===== config.mk =====
export PLATFORM = ihp-sg13g2
export DESIGN_NAME = lcd_text_refresh
export DESIGN_NICKNAME = d
export VERILOG_FILES = /design/src/rtl/lcd_text_refresh.sv
export SDC_FILE = /design/constraint.sdc
export NUM_CORES = 1
export LEC_CHECK = 0
export BUFFER_PORTS_ARGS = -buffer_cell sg13g2_buf_4
export CAP_MARGIN = 20
export CORE_UTILIZATION = 40
export CTS_CLUSTER_SIZE = 4
export DETAILED_ROUTE_END_ITERATION = 7
export PLACE_DENSITY_LB_ADDON = 0.12
export SYNTH_ARGS = -nofsm -noshare
export SYNTH_HDL_FRONTEND = slang
export SYNTH_SLANG_ARGS = --single-unit

===== constraint.sdc =====
create_clock -name clock -period 1.68 [get_ports clock]
set_input_delay 0.336 -clock clock [delete_from_list [all_inputs] [get_ports clock]]
set_output_delay 0.336 -clock clock [all_outputs]
set_load 0.02 [all_outputs]

===== src/rtl/lcd_text_refresh.sv =====
// lcd_text_refresh: character-LCD text engine for HD44780-class panels.
// Holds a ROWS x COLS character buffer and, after a one-time init sequence,
// redraws the whole panel continuously through a start/done byte handshake
// with the downstream byte-level LCD controller.
// Optional feature: define LCD_TEXT_HEX_EN to add the hex_en/hex_value port
// pair, which expands a 32-bit value into 8 hex digit characters.
module lcd_text_refresh #(
  parameter int COLS       = 16,
  parameter int ROWS       = 2,
  parameter int DLY_CYCLES = 262142,
  parameter int AW         = $clog2(ROWS * COLS)
) (
  input  logic          clock,
  input  logic          reset,
  input  logic          wr_en,
  input  logic [AW-1:0] wr_addr,
  input  logic [7:0]    wr_data,
  output logic          wr_ready,
`ifdef LCD_TEXT_HEX_EN
  input  logic          hex_en,
  input  logic [31:0]   hex_value,
`endif
  output logic [7:0]    lcd_data,
  output logic          lcd_rs,
  output logic          lcd_start,
  input  logic          lcd_done,
  output logic          init_done,
  output logic          frame_done
);

  localparam int CELLS = ROWS * COLS;
  localparam int RW    = (ROWS > 1) ? $clog2(ROWS) : 1;
  localparam int CW    = $clog2(COLS + 1);
  localparam int DW    = $clog2(DLY_CYCLES + 2);

  localparam logic [1:0] ST_LOAD    = 2'd0;
  localparam logic [1:0] ST_WAIT    = 2'd1;
  localparam logic [1:0] ST_DELAY   = 2'd2;
  localparam logic [1:0] ST_ADVANCE = 2'd3;

  logic [7:0]    buffer [CELLS];
  logic          cell_we;
  logic [AW-1:0] cell_waddr;
  logic [7:0]    cell_wdata;

  logic [1:0]    state;
  logic          sending_init;
  logic [1:0]    init_idx;
  logic [RW-1:0] row;
  logic [CW-1:0] col;
  logic [DW-1:0] dly_cnt;
  logic [7:0]    load_data;
  logic          load_rs;
  logic [AW-1:0] rd_idx;
  logic          last_row;
  logic          last_col;

  // DDRAM address of the first character of a row.
  function automatic logic [7:0] row_base(input logic [RW-1:0] r);
    if (int'(r) == 1)      return 8'h40;
    else if (int'(r) == 2) return 8'h14;
    else if (int'(r) == 3) return 8'h54;
    else                   return 8'h00;
  endfunction

`ifdef LCD_TEXT_HEX_EN
  // One extra nibble of headroom so addr+7 never wraps inside the counter.
  logic [3:0]    hex_cnt;
  logic [AW+3:0] hex_addr;
  logic [31:0]   hex_shift;

  function automatic logic [7:0] hex_digit(input logic [3:0] n);
    if (n < 4'd10) return 8'h30 + {4'h0, n};
    else           return 8'h37 + {4'h0, n};
  endfunction

  assign wr_ready = (hex_cnt == 4'd0);

  // Latch a hex request and walk its nibbles out, most significant first.
  always_ff @(posedge clock) begin
    if (reset) begin
      hex_cnt   <= 4'd0;
      hex_addr  <= '0;
      hex_shift <= 32'h0;
    end else if (hex_en && wr_ready) begin
      hex_cnt   <= 4'd8;
      hex_addr  <= (AW+4)'(wr_addr);
      hex_shift <= hex_value;
    end else if (hex_cnt != 4'd0) begin
      hex_cnt   <= hex_cnt - 4'd1;
      hex_addr  <= hex_addr + 1'b1;
      hex_shift <= {hex_shift[27:0], 4'h0};
    end
  end

  // Pick the buffer write source: hex expansion owns the port while busy,
  // and a hex request in the same cycle as wr_en wins.
  always_comb begin
    // NOTE: every output gets a default first so no path infers a latch.
    cell_we    = 1'b0;
    cell_waddr = wr_addr;
    cell_wdata = wr_data;
    if (hex_cnt != 4'd0) begin
      cell_we    = (int'(hex_addr) < CELLS);
      cell_waddr = hex_addr[AW-1:0];
      cell_wdata = hex_digit(hex_shift[31:28]);
    end else if (wr_en && !hex_en) begin
      cell_we    = (int'(wr_addr) < CELLS);
    end
  end
`else
  assign wr_ready = 1'b1;

  // Host writes go straight to the buffer; out-of-range addresses are dropped.
  always_comb begin
    cell_we    = wr_en && (int'(wr_addr) < CELLS);
    cell_waddr = wr_addr;
    cell_wdata = wr_data;
  end
`endif

  // Character buffer; every cell resets to a space.
  always_ff @(posedge clock) begin
    if (reset) begin
      // NOTE: this buffer is plain flops, so it can be reset cell by cell;
      // a RAM-inferred array would have to be cleared by a write sweep instead.
      for (int i = 0; i < CELLS; i++) buffer[i] <= 8'h20;
    end else if (cell_we) begin
      buffer[cell_waddr] <= cell_wdata;
    end
  end

  assign last_row = (row == RW'(ROWS - 1));
  assign last_col = (col == CW'(COLS));
  assign rd_idx   = AW'(int'(row) * COLS + int'(col) - 1);

  // Byte the sequencer would send from its current list position.
  always_comb begin
    load_data = 8'h00;
    load_rs   = 1'b0;
    if (sending_init) begin
      case (init_idx)
        2'd0:    load_data = 8'h38;
        2'd1:    load_data = 8'h0C;
        2'd2:    load_data = 8'h01;
        default: load_data = 8'h06;
      endcase
    end else if (col == '0) begin
      load_data = 8'h80 | row_base(row);
    end else begin
      load_data = buffer[rd_idx];
      load_rs   = 1'b1;
    end
  end

  // Per-byte handshake FSM and byte-list position.
  always_ff @(posedge clock) begin
    if (reset) begin
      state        <= ST_LOAD;
      lcd_data     <= 8'h00;
      lcd_rs       <= 1'b0;
      lcd_start    <= 1'b0;
      init_done    <= 1'b0;
      frame_done   <= 1'b0;
      sending_init <= 1'b1;
      init_idx     <= 2'd0;
      row          <= '0;
      col          <= '0;
      dly_cnt      <= '0;
    end else begin
      // NOTE: non-blocking assignments so every flop samples pre-edge values.
      frame_done <= 1'b0;
      case (state)
        ST_LOAD: begin
          lcd_data  <= load_data;
          lcd_rs    <= load_rs;
          lcd_start <= 1'b1;
          state     <= ST_WAIT;
        end
        ST_WAIT: begin
          if (lcd_done) begin
            lcd_start <= 1'b0;
            dly_cnt   <= '0;
            state     <= ST_DELAY;
          end
        end
        ST_DELAY: begin
          if (dly_cnt == DW'(DLY_CYCLES)) begin
            state <= ST_ADVANCE;
            // Status flags are raised so they are high during ADVANCE.
            if (sending_init && init_idx == 2'd3) init_done <= 1'b1;
            if (!sending_init && last_row && last_col) frame_done <= 1'b1;
          end else begin
            dly_cnt <= dly_cnt + 1'b1;
          end
        end
        default: begin
          state <= ST_LOAD;
          if (sending_init) begin
            if (init_idx == 2'd3) sending_init <= 1'b0;
            else                  init_idx     <= init_idx + 2'd1;
          end else if (last_col) begin
            col <= '0;
            row <= last_row ? '0 : row + 1'b1;
          end else begin
            col <= col + 1'b1;
          end
        end
      endcase
    end
  end

endmodule


# Yosys cells after proc, flatten, opt, wreduce, memory -nomap -nowiden
# Memories as Yosys holds them, arrays and structs flattened.
# Cells that the tools add are included.
# totals
in_bits	17
mem_count	1
mem_bits_rw	256
reg_bits	41
elab_cells	79
output_inout_bits	13
# memory_table
memory	depth	word_bits	read_ports	rd_ports_with_merged_regs	wr	line_no	source
buffer	32	8	1	0	32	41	logic [7:0] buffer [CELLS];
# op_classes
eq_ne	10
muxes	27
n_addsub	6
n_bitwise	5
n_reduce_logical	19
# ops
cell	n
$mux 18	2
$pmux 18 s2	1
$mux 8	3
$add 18x1->18 const B	1
$eq 18x18->1 const B	1
$pmux 6 s3	1
$mux 1	13
$reduce_and 3->1	4
$mux 5	2
$reduce_or 8->1	1
$mux 7	1
$eq 2x2->1 const B	3
$ne 2x2->1 const B	3
$pmux 2 s3	1
$reduce_and 2->1	3
$reduce_or 3->1	2
$add 5x1->5 const B	1
$add 5x5->5	1
$eq 5x5->1 const B	1
$logic_not 5->1	1
$not 1->1	5
$sub 5x1->5 const B	1
$eq 2x1->1 const B	2
$logic_not 2->1	2
7 further kinds	11

# Logic depth before layout (Yosys ltp)
# Gate-level depths: netlist (run 1).
# depth
word_depth	5
ltp_mapped	10
mapped_depth_nobuf	7

# Least setup slack after synthesis (run 1)
# Ideal clock, no wire load.
# synth_timing
path_kind	input-to-reg
from	input port reset
to	memory buffer[0][4]
path_stages	9
path_buffers	3
setup_time_ns	0.127
t_arrival_ns	1.244
setup_slack_ns	0.309
required_ns	1.553
path_cell_list	buf_4 > nor2b_2 > nor2b_2 > nand2b_1 > buf_4 > nor4_2 > buf_8 > nand2_1 > o21ai_1
# synth_lines
element	line_no	source
start, declared	14	input logic reset,
end, declared	41	

# Worst setup path after layout (run 1)
# layout_timing
from	register col[0]
to	register lcd_data[6]
# layout_via
elab_chain_cells	5
word_cells_on_any_way	6
cone_classes	add/sub: 2; mux: 2; reduce/logical: 1; memory: 1
# layout_rtl
element	line_no	source
start, declared	50	logic [CW-1:0] col;
start signal, assigned	206	col <= col + 1'b1;
$add 5x5->5	135	assign rd_idx = AW'(int'(row) * COLS + int'(col) - 1);
$sub 5x1->5	135	
$mem_v2 32x8	-	
$mux 8 (*)	148	end else if (col == '0) begin
$mux 8 (*)	141	if (sending_init) begin
end signal, assigned	175	lcd_data <= load_data;
end, declared	23	output logic [7:0] lcd_data,
# Mark *: on every way between the ends. The rest lies on a longest branch, timed or not.
# A chain may end at the register's enable or synchronous reset.

==> impl_metrics.toml, run 1 <==
[yosys]
ys_ff_latch = 297
syn-cell-area_um2 = 28000
synth.most_common_cell = "nand2_1"
synth_top_area_share_pct = 52.0
netlist_top_cells_count = "nand2_1, dfrbpq_1, o21ai_1, buf_1, mux2_1"
synthFlopType = "dfrbpq_1"
synth_area_leader_cell = "dfrbpq_1"
yosysSeqAreaShare_pct = 52.0
avgSynthCellArea_um2 = 17.4
synth.area.top_cells = "dfrbpq_1, nand2_1, o21ai_1"
yosysWarnings = 1
syn_inst = 1608
ys_types = 38

[floorplanning]
dieWidth_um = 299
num_io_pins = 30
initial_utilization_pct = 40.6
dieArea_um2 = 89600
tapCellCount = 0
core_um2 = 68900
floorplan.rows = 69
dieHeight_um = 299

[power_and_ir_drop]
vdd_drop_max_mv = 10.7
p_leak_nw = 2310
p_per_area_nw_per_um2 = 597

[timing]
maxSlewHeadroom_pct = 83.6
setup_viol = 0
finClkSkew_ns = 0.00837
fmax_mhz = 614
timing.final.ws_setup_ns = 0.0504
rsz0062_at_grt = "true"
drv_fanout = 1
drv_slew = 0
post-route-period-util_pct = 97.0
finalHoldViolCount = 0
worst_slew_pin_slew_ns = 0.411
post-route-min-period_ns = 1.63

[routing]
drt_wl_total_mm = 59.7
drtIter0Drc = 623
routed_via_density = 5.76
dr.pass1.iters = 5
vias = 12278
ant_nets = 0
remaining_drc_errors = 0
post_drt_wl_per_cell_um = 28.0

[global_route]
grt_pass1_vias = 12783
grt_usage_pct = 8.77
grt_pass1_wl_mm = 90.4
antenna_found_initial = 0
grt_max_degree = 17
grt_overflow = 0

[setup_path]
worstPathArrival_ns = 1.90
rrSetupSlack_ns = 0.05
crit_fanout = 8
cp-end-kind = "flip-flop"
reg2reg_depth = 7
r2r-start = "col[0]"
worst_r2r_endpoint = "lcd_data[6]"
required_ns = 1.95
path_class = "reg -> reg"
crit_path_start_kind = "flip-flop"

[clock_network]
clock_sinks = 297
htree_levels = 4
cts-buffers-inserted = 92
post-cts-setup-buffer-count = 0
clock_tree.buffer_depth = 3
cts_hold_buffers = 0
clk_latency_ns = 0.40
path_clk_slew_ns = 0.02
cts_root_buf = "buf_8"
cts_tree = "done"

[place]
dpl.hpwl_mm = 45.3
portBuffers = 28
place_congestion = 0.454
post-place-ws_ns = -0.134

[worst_hold_path]
min_path_cells = 3
hold_class = "in -> reg"
min_to = "buffer[30][1]"
min_from = "wr_data[1]"

[cells_and_area]
final_util_pct = 52.0
antenna_cells = 0
nNetsFinal = 2145
area_growth_pct = 27.9
drive_gt1_share_pct = 10.3

[run]
cap_violations = 0

[outcome]
status = "finished with violations"
violations = "fanout limit"
## critical path, cell delays in order, from the launching register on
cell,delay [ns]
dfrbpq_1,0.27
buf_2,0.19
buf_4,0.20
mux4_1,0.29
mux2_1,0.15
mux2_1,0.14
o21ai_1,0.15
nand3_1,0.11
## kinds of logic after synthesis
family	synth area share, %
compound gates	10.9
simple gates	20.1
other cells	0.0260
flops	52.0
mux	10.6
xor+xnor	1.09
buf+inv	5.24
## where the power goes
| part | switching (mW) | internal (mW) |
|---|---|---|
| Clock | 2.96 | 8.31 |
| Combinational | 0.349 | 0.136 |
| Sequential | 0.0297 | 9.56 |
## how the worst max path moves through the flow
stage	startpoint	endpoint	slack [ns]	cells after the start
2_1_floorplan	reset	buffer[0][4]	0.31	9
3_3_place_gp	reset	buffer[11][4]	-0.09	7
3_5_place_dp	reset	buffer[29][6]	-0.13	8
4_1_cts	col[1]	lcd_data[6]	0.02	8
5_1_grt	col[0]	lcd_data[6]	-0.01	7
6_report	col[0]	lcd_data[6]	0.05	7
## routing by layer
| metal | routed length, um | track usage, % |
|---|---|---|
| Metal2 | 30000 | 20.4 |
| Metal5 | 0 | 0 |
| Metal3 | 28400 | 15.1 |
| Metal4 | 1360 | 0.0570 |
## layout by cell type (no fill, tap or decap), types with 39 or more instances in the layout
cell type and n:
nor2_1 58, mux4_1 48, nor3_1 41, nand2_1 409, buf_16 96, nor2b_1 48, tiehi 298, dfrbpq_1 297
buf_2 39, mux2_1 62, buf_4 40, o21ai_1 242, a21oi_1 61, buf_1 183
## cell type report
class                   count  area (um2)
multi-input cells        1146       11900
clock buffers              97        4380
fillers                  3788       33100
tie cells                 298        2160
clock inverters             2        12.7
repair buffers            278        2640
flip-flops and latches    297       14500
inverters                  15        81.6
## registers in the layout, summed over array words and instances, names as in the netlist, 2 cells and up
name	cells
buffer	256
col	5
dly_cnt	18
init_idx	2
lcd_data	8
state	2
## timing repair
item / 4_1_cts / 5_1_grt
setup endpoints to repair: 1 / 6
gates cloned: 0 / 0
pin swaps: 0 / 1
resized for setup: 3 / 10
## through the flow
step	power [mW]	hold slack [ns]	TNS (ns)	cell area (um2)	std cells
after floorplan	9.94	0.270	0	30100	1905
after global placement	10.1	0.281	-2.49	31300	2033
after detailed placement	10.1	0.285	-2.82	31300	2034
after CTS	21.4	0.119	0	35700	2133
after global routing	21.8	0.117	-0.0101	35800	2133
final	21.3	0.150	0	35800	2133
No activity file was read; power rests on OpenSTA's default activity.
==> run 2, diff against run 1 <==
- CORE_MARGIN: not set -> 17
==> impl_metrics.toml, run 2 (same netlist as run 1, synthesis figures left out) <==
[outcome]
status = "finished with violations"
violations = "fanout limit"

[setup_path]
required_ns = 1.92
crit_path_start_kind = "flip-flop"
worst_r2r_endpoint = "lcd_data[0]"
path_class = "reg -> reg"
r2r-start = "col[3]"
cp-end-kind = "flip-flop"
rrSetupSlack_ns = 0.08
crit_fanout = 8
reg2reg_depth = 8
worstPathArrival_ns = 1.84

[clock_network]
path_clk_slew_ns = 0.02
clk_latency_ns = 0.41
htree_levels = 4
cts-buffers-inserted = 92
clock_tree.buffer_depth = 3
cts_tree = "done"
cts_hold_buffers = 0
cts_root_buf = "buf_8"
clock_sinks = 297

[global_route]
grt_max_degree = 17
antenna_found_initial = 0
grt_pass1_vias = 12843
grt_usage_pct = 9.07
grt_pass1_wl_mm = 92.4
grt_overflow = 0

[power_and_ir_drop]
p_per_area_nw_per_um2 = 595
pwr-share-comb_pct = 2.3
vdd_drop_max_mv = 13.8
p_int_mw = 18.0
power.share.switching_pct = 15.8
seq_power_share_pct = 44.8
switching_power_mw = 3.38
p_leak_nw = 2280
p_clk_share_pct = 52.8

[cells_and_area]
final_common_cell = "nand2_1"
largest_register_ffs = 256
layout_common_cells = "nand2_1, tiehi, dfrbpq_1"
largestRegisters = "buffer x256, dly_cnt x18, lcd_data x8"
drive_gt1_share_pct = 10.7
finalInstanceArea_um2 = 35900
antenna_cells = 0
area_growth_pct = 28.5
final_util_pct = 52.2
nNetsFinal = 2157
top_register = "buffer"
finalNonFillerCells = 2145

[place]
dpl.cell_count = 2045
place_congestion = 0.467
dpl_cell_area_um2 = 31400
portBuffers = 28
dpl.hpwl_mm = 46.9

[worst_hold_path]
min_from = "wr_data[6]"
hold_class = "in -> reg"
min_to = "buffer[17][6]"
min_path_cells = 3

[timing]
post-route-period-util_pct = 95.3
finalSetupTns_ns = 0
worst_slew_pin_slew_ns = 0.304
whs_ns = 0.147
finClkSkew_ns = 0.00923
drv_slew = 0
post-route-min-period_ns = 1.60
setup_viol = 0
fmax_mhz = 624
finalHoldViolCount = 0
drv_fanout = 1
maxSlewHeadroom_pct = 87.9
rsz0062_at_grt = "true"

[run]
cap_violations = 0

[routing]
post_drt_wl_per_cell_um = 28.6
drt_wl_total_mm = 61.4
ant_nets = 0
drtIter0Drc = 566
remaining_drc_errors = 0
vias = 12366
dr.pass1.iters = 4
routed_via_density = 5.77

[floorplanning]
initial_utilization_pct = 40.6
core_um2 = 68900
floorplan.rows = 69
dieHeight_um = 298
num_io_pins = 30
dieArea_um2 = 89000
tapCellCount = 0
dieWidth_um = 298
[run 2: worst max-delay path by stage]
stage	end	startpoint
detailed placement	lcd_data[1]	col[0]
global placement	lcd_data[3]	col[0]
floorplan	buffer[0][4]	reset
global route	lcd_data[1]	col[1]
finish	lcd_data[0]	col[3]
CTS	lcd_data[0]	col[2]
[run 2: repair_timing]
item / in CTS / in global routing
pin swaps: 1 / 5
gates cloned: 0 / 0
endpoints found under the setup margin: 2 / 7
setup buffers: 1 / 0
resized for setup: 1 / 20
[run 2: worst max-delay path, cell delays in order (launching register included)]
cell and delay (ns):
dfrbpq_1 0.23, buf_1 0.24, buf_1 0.21, o21ai_1 0.10, a221oi_1 0.15, nand2b_1 0.10
and2_2 0.13, o21ai_1 0.08, a221oi_1 0.19
[run 2: power groups by stage]
stage | Clock, mW | Combinational [mW] | Sequential [mW]
after floorplan | 0 | 0.298 | 9.65
after CTS | 11.4 | 0.495 | 9.59
after detailed placement | 0 | 0.493 | 9.66
after global placement | 0 | 0.493 | 9.65
final | 11.3 | 0.501 | 9.59
after global routing | 11.7 | 0.564 | 9.59
[run 2: routing by layer]
layer / GRT usage [%] / up-vias / wire, um
Metal5: 0 / - / 0
Metal2: 21.0 / 5646 / 31200
Metal4: 0.0908 / 0 / 1120
Metal1: - / 6560 / -
Metal3: 15.6 / 160 / 29100
[run 2: layout make-up]
class                      count  area (um2)
inverter                      15        85.3
clock buffer                  97        4380
fill                        3890       32900
clock inverter                 2        12.7
sequential                   297       14500
multi-input combinational   1146       12000
tie                          298        2160
timing repair buffer         290        2770
[run 2: stage by stage]
step | total power [mW] | setup slack [ns]
final | 21.4 | 0.0784
after global routing | 21.9 | -0.0109
after CTS | 21.5 | 0.00801
after floorplan | 9.94 | 0.309
after global placement | 10.1 | 0.0332
after detailed placement | 10.1 | 0.0130
==> run 3, diff against run 2 <==
- ABC_AREA: not set -> 1
==> impl_metrics.toml, run 3 <==
[timing]
drv_slew = 0
worst_slew_pin_slew_ns = 0.389
finalHoldViolCount = 0
maxSlewHeadroom_pct = 84.5
post-route-period-util_pct = 92.4
drv_fanout = 1
fmax_mhz = 644
post-route-min-period_ns = 1.55
finClkSkew_ns = 0.00812
finalSetupTns_ns = 0
rsz0062_at_grt = "false"
setup_viol = 0
whs_ns = 0.154

[yosys]
synth.most_common_cell = "nand2_1"
synth.area.top_cells = "dfrbpq_1, nand2_1, o21ai_1"
synth_top_area_share_pct = 57.4
synth-xor-area-share_pct = 0.114
netlist_top_cells_count = "nand2_1, dfrbpq_1, o21ai_1, inv_1, nand3_1"
synthFlopType = "dfrbpq_1"
synthSimpleGateAreaFrac_pct = 22.1
ys_ff_latch = 297
synth_mux_area_share_pct = 0
syn_inst = 1605
synth_comb_area_leader = "simple AND/OR/NAND/NOR gates"
avgSynthCellArea_um2 = 15.8
yosysSeqAreaShare_pct = 57.4
yosysWarnings = 1
synth-compound-area-share_pct = 14.9
ys_types = 32
synth_area_leader_cell = "dfrbpq_1"
syn-cell-area_um2 = 25400

[place]
portBuffers = 28
dpl_cell_area_um2 = 28800
place_congestion = 0.473
dpl.hpwl_mm = 47.0

[cells_and_area]
finalInstanceArea_um2 = 33200
layout_common_cells = "nand2_1, tiehi, dfrbpq_1"
largestRegisters = "buffer x256, dly_cnt x18, lcd_data x8"
top_register = "buffer"
drive_gt1_share_pct = 8.89
layout.area.seq_um2 = 14500
fillers = 3540
multi_input_area_um2 = 9420
final_common_cell = "nand2_1"
antenna_cells = 0
area_growth_pct = 30.9
largest_register_ffs = 256
nNetsFinal = 2150

[clock_network]
cts_tree = "done"
path_clk_slew_ns = 0.02
cts-buffers-inserted = 92
clk_latency_ns = 0.41
htree_levels = 4
clock_tree.buffer_depth = 3
clock_sinks = 297
cts_root_buf = "buf_8"
cts_hold_buffers = 0

[floorplanning]
dieArea_um2 = 81700
tapCellCount = 0
core_um2 = 62700
num_io_pins = 30
dieWidth_um = 286
floorplan.rows = 66
dieHeight_um = 286
initial_utilization_pct = 40.4

[setup_path]
crit_fanout = 8
crit_path_start_kind = "flip-flop"
cp-end-kind = "flip-flop"
worstPathArrival_ns = 1.83
required_ns = 1.96
path_class = "reg -> reg"

[global_route]
grt_pass1_vias = 12791
grt_max_degree = 17
grt_overflow = 0
antenna_found_initial = 0
grt_usage_pct = 9.95
grt_pass1_wl_mm = 92.5

[routing]
remaining_drc_errors = 0
post_drt_wl_per_cell_um = 28.6
drtIter0Drc = 739
routed_via_density = 5.86
drt_wl_total_mm = 61.1
dr.pass1.iters = 4
vias = 12519
ant_nets = 0

[run]
cap_violations = 0

[worst_hold_path]
hold_class = "in -> reg"

[outcome]
status = "finished with violations"
violations = "fanout limit"

[power_and_ir_drop]
power_mw = 21.4
p_leak_nw = 2050
vdd_drop_max_mv = 14.6
p_per_area_nw_per_um2 = 644
==> run 3: cell types whose count changed after synthesis, sizes merged, moves of 36 or more <==
cell,change
a22oi,+88
buf,-64
inv,+109
mux2,-62
mux4,-48
nand3,+72
nor2b,-36
==> run 3: kinds of logic (layout without fill, tap and decap cells) <==
| logic type | after synthesis | count (layout) |
|---|---|---|
| XOR/XNOR | 2 | 2 |
| other | 1 | 298 |
| buffers and inverters | 209 | 445 |
| flip-flops | 297 | 297 |
| AO/OA/AOI/OAI | 396 | 396 |
| AND/OR/NAND/NOR | 700 | 700 |
==> run 3: worst paths after layout <==
| check | from | to | slack (ns) | cells past startpoint |
|---|---|---|---|---|
| min reg2reg | buffer[13][2] | buffer[13][2] | 0.29 | 2 |
| max | col[0] | lcd_data[1] | 0.13 | 10 |
| max reg2reg | col[0] | lcd_data[1] | 0.13 | 10 |
| min | lcd_done | state[1] | 0.15 | 3 |
==> run 3: layout make-up <==
cell class	count	area share [%]
Timing Repair Buffer	222	6.06
Multi-Input combinational cell	1098	28.4
Clock inverter	2	0.0382
Sequential cell	297	43.8
Tie cell	298	6.51
Clock buffer	97	13.2
Inverter	124	2.05
==> run 3: per-layer routing <==
layer   wire length (um)  global-route usage [%]
Metal2             31300                    23.7
Metal3             28100                    16.6
Metal4              1680                   0.110
Metal5                64                       0
==> run 3: power breakdown <==
group	internal [mW]	switching, mW
sequential	9.57	0.0346
clock	8.31	2.97
combinational	0.124	0.385
total	18.0	3.39
==> run 3: repair_timing <==
action / 4_1_cts / 5_1_grt
setup buffers: 0 / 2
endpoints found under the hold margin: 0 / 0
resized for setup: 0 / 6
endpoints found under the setup margin: 0 / 6
==> run 3: through the flow <==
| stage | worst slack (ns) | instances | util [%] |
|---|---|---|---|
| final | 0.127 | 2138 | 52.9 |
| after global routing | 0.00219 | 2138 | 52.9 |
| after CTS | 0.0880 | 2136 | 52.9 |
| after detailed placement | 0.0928 | 2037 | 45.9 |
| after global placement | 0.102 | 2037 | 45.9 |
| after floorplan | 0.393 | 1902 | - |
==> run 3: worst max-delay path: stages (launching register included) <==
cell	delay, ns
dfrbpq_1	0.25
nor2_2	0.12
buf_4	0.13
buf_8	0.10
buf_1	0.12
a22oi_1	0.19
nand3_1	0.14
nand3_1	0.07
nand3_1	0.15
nand3_1	0.10
a21oi_1	0.06
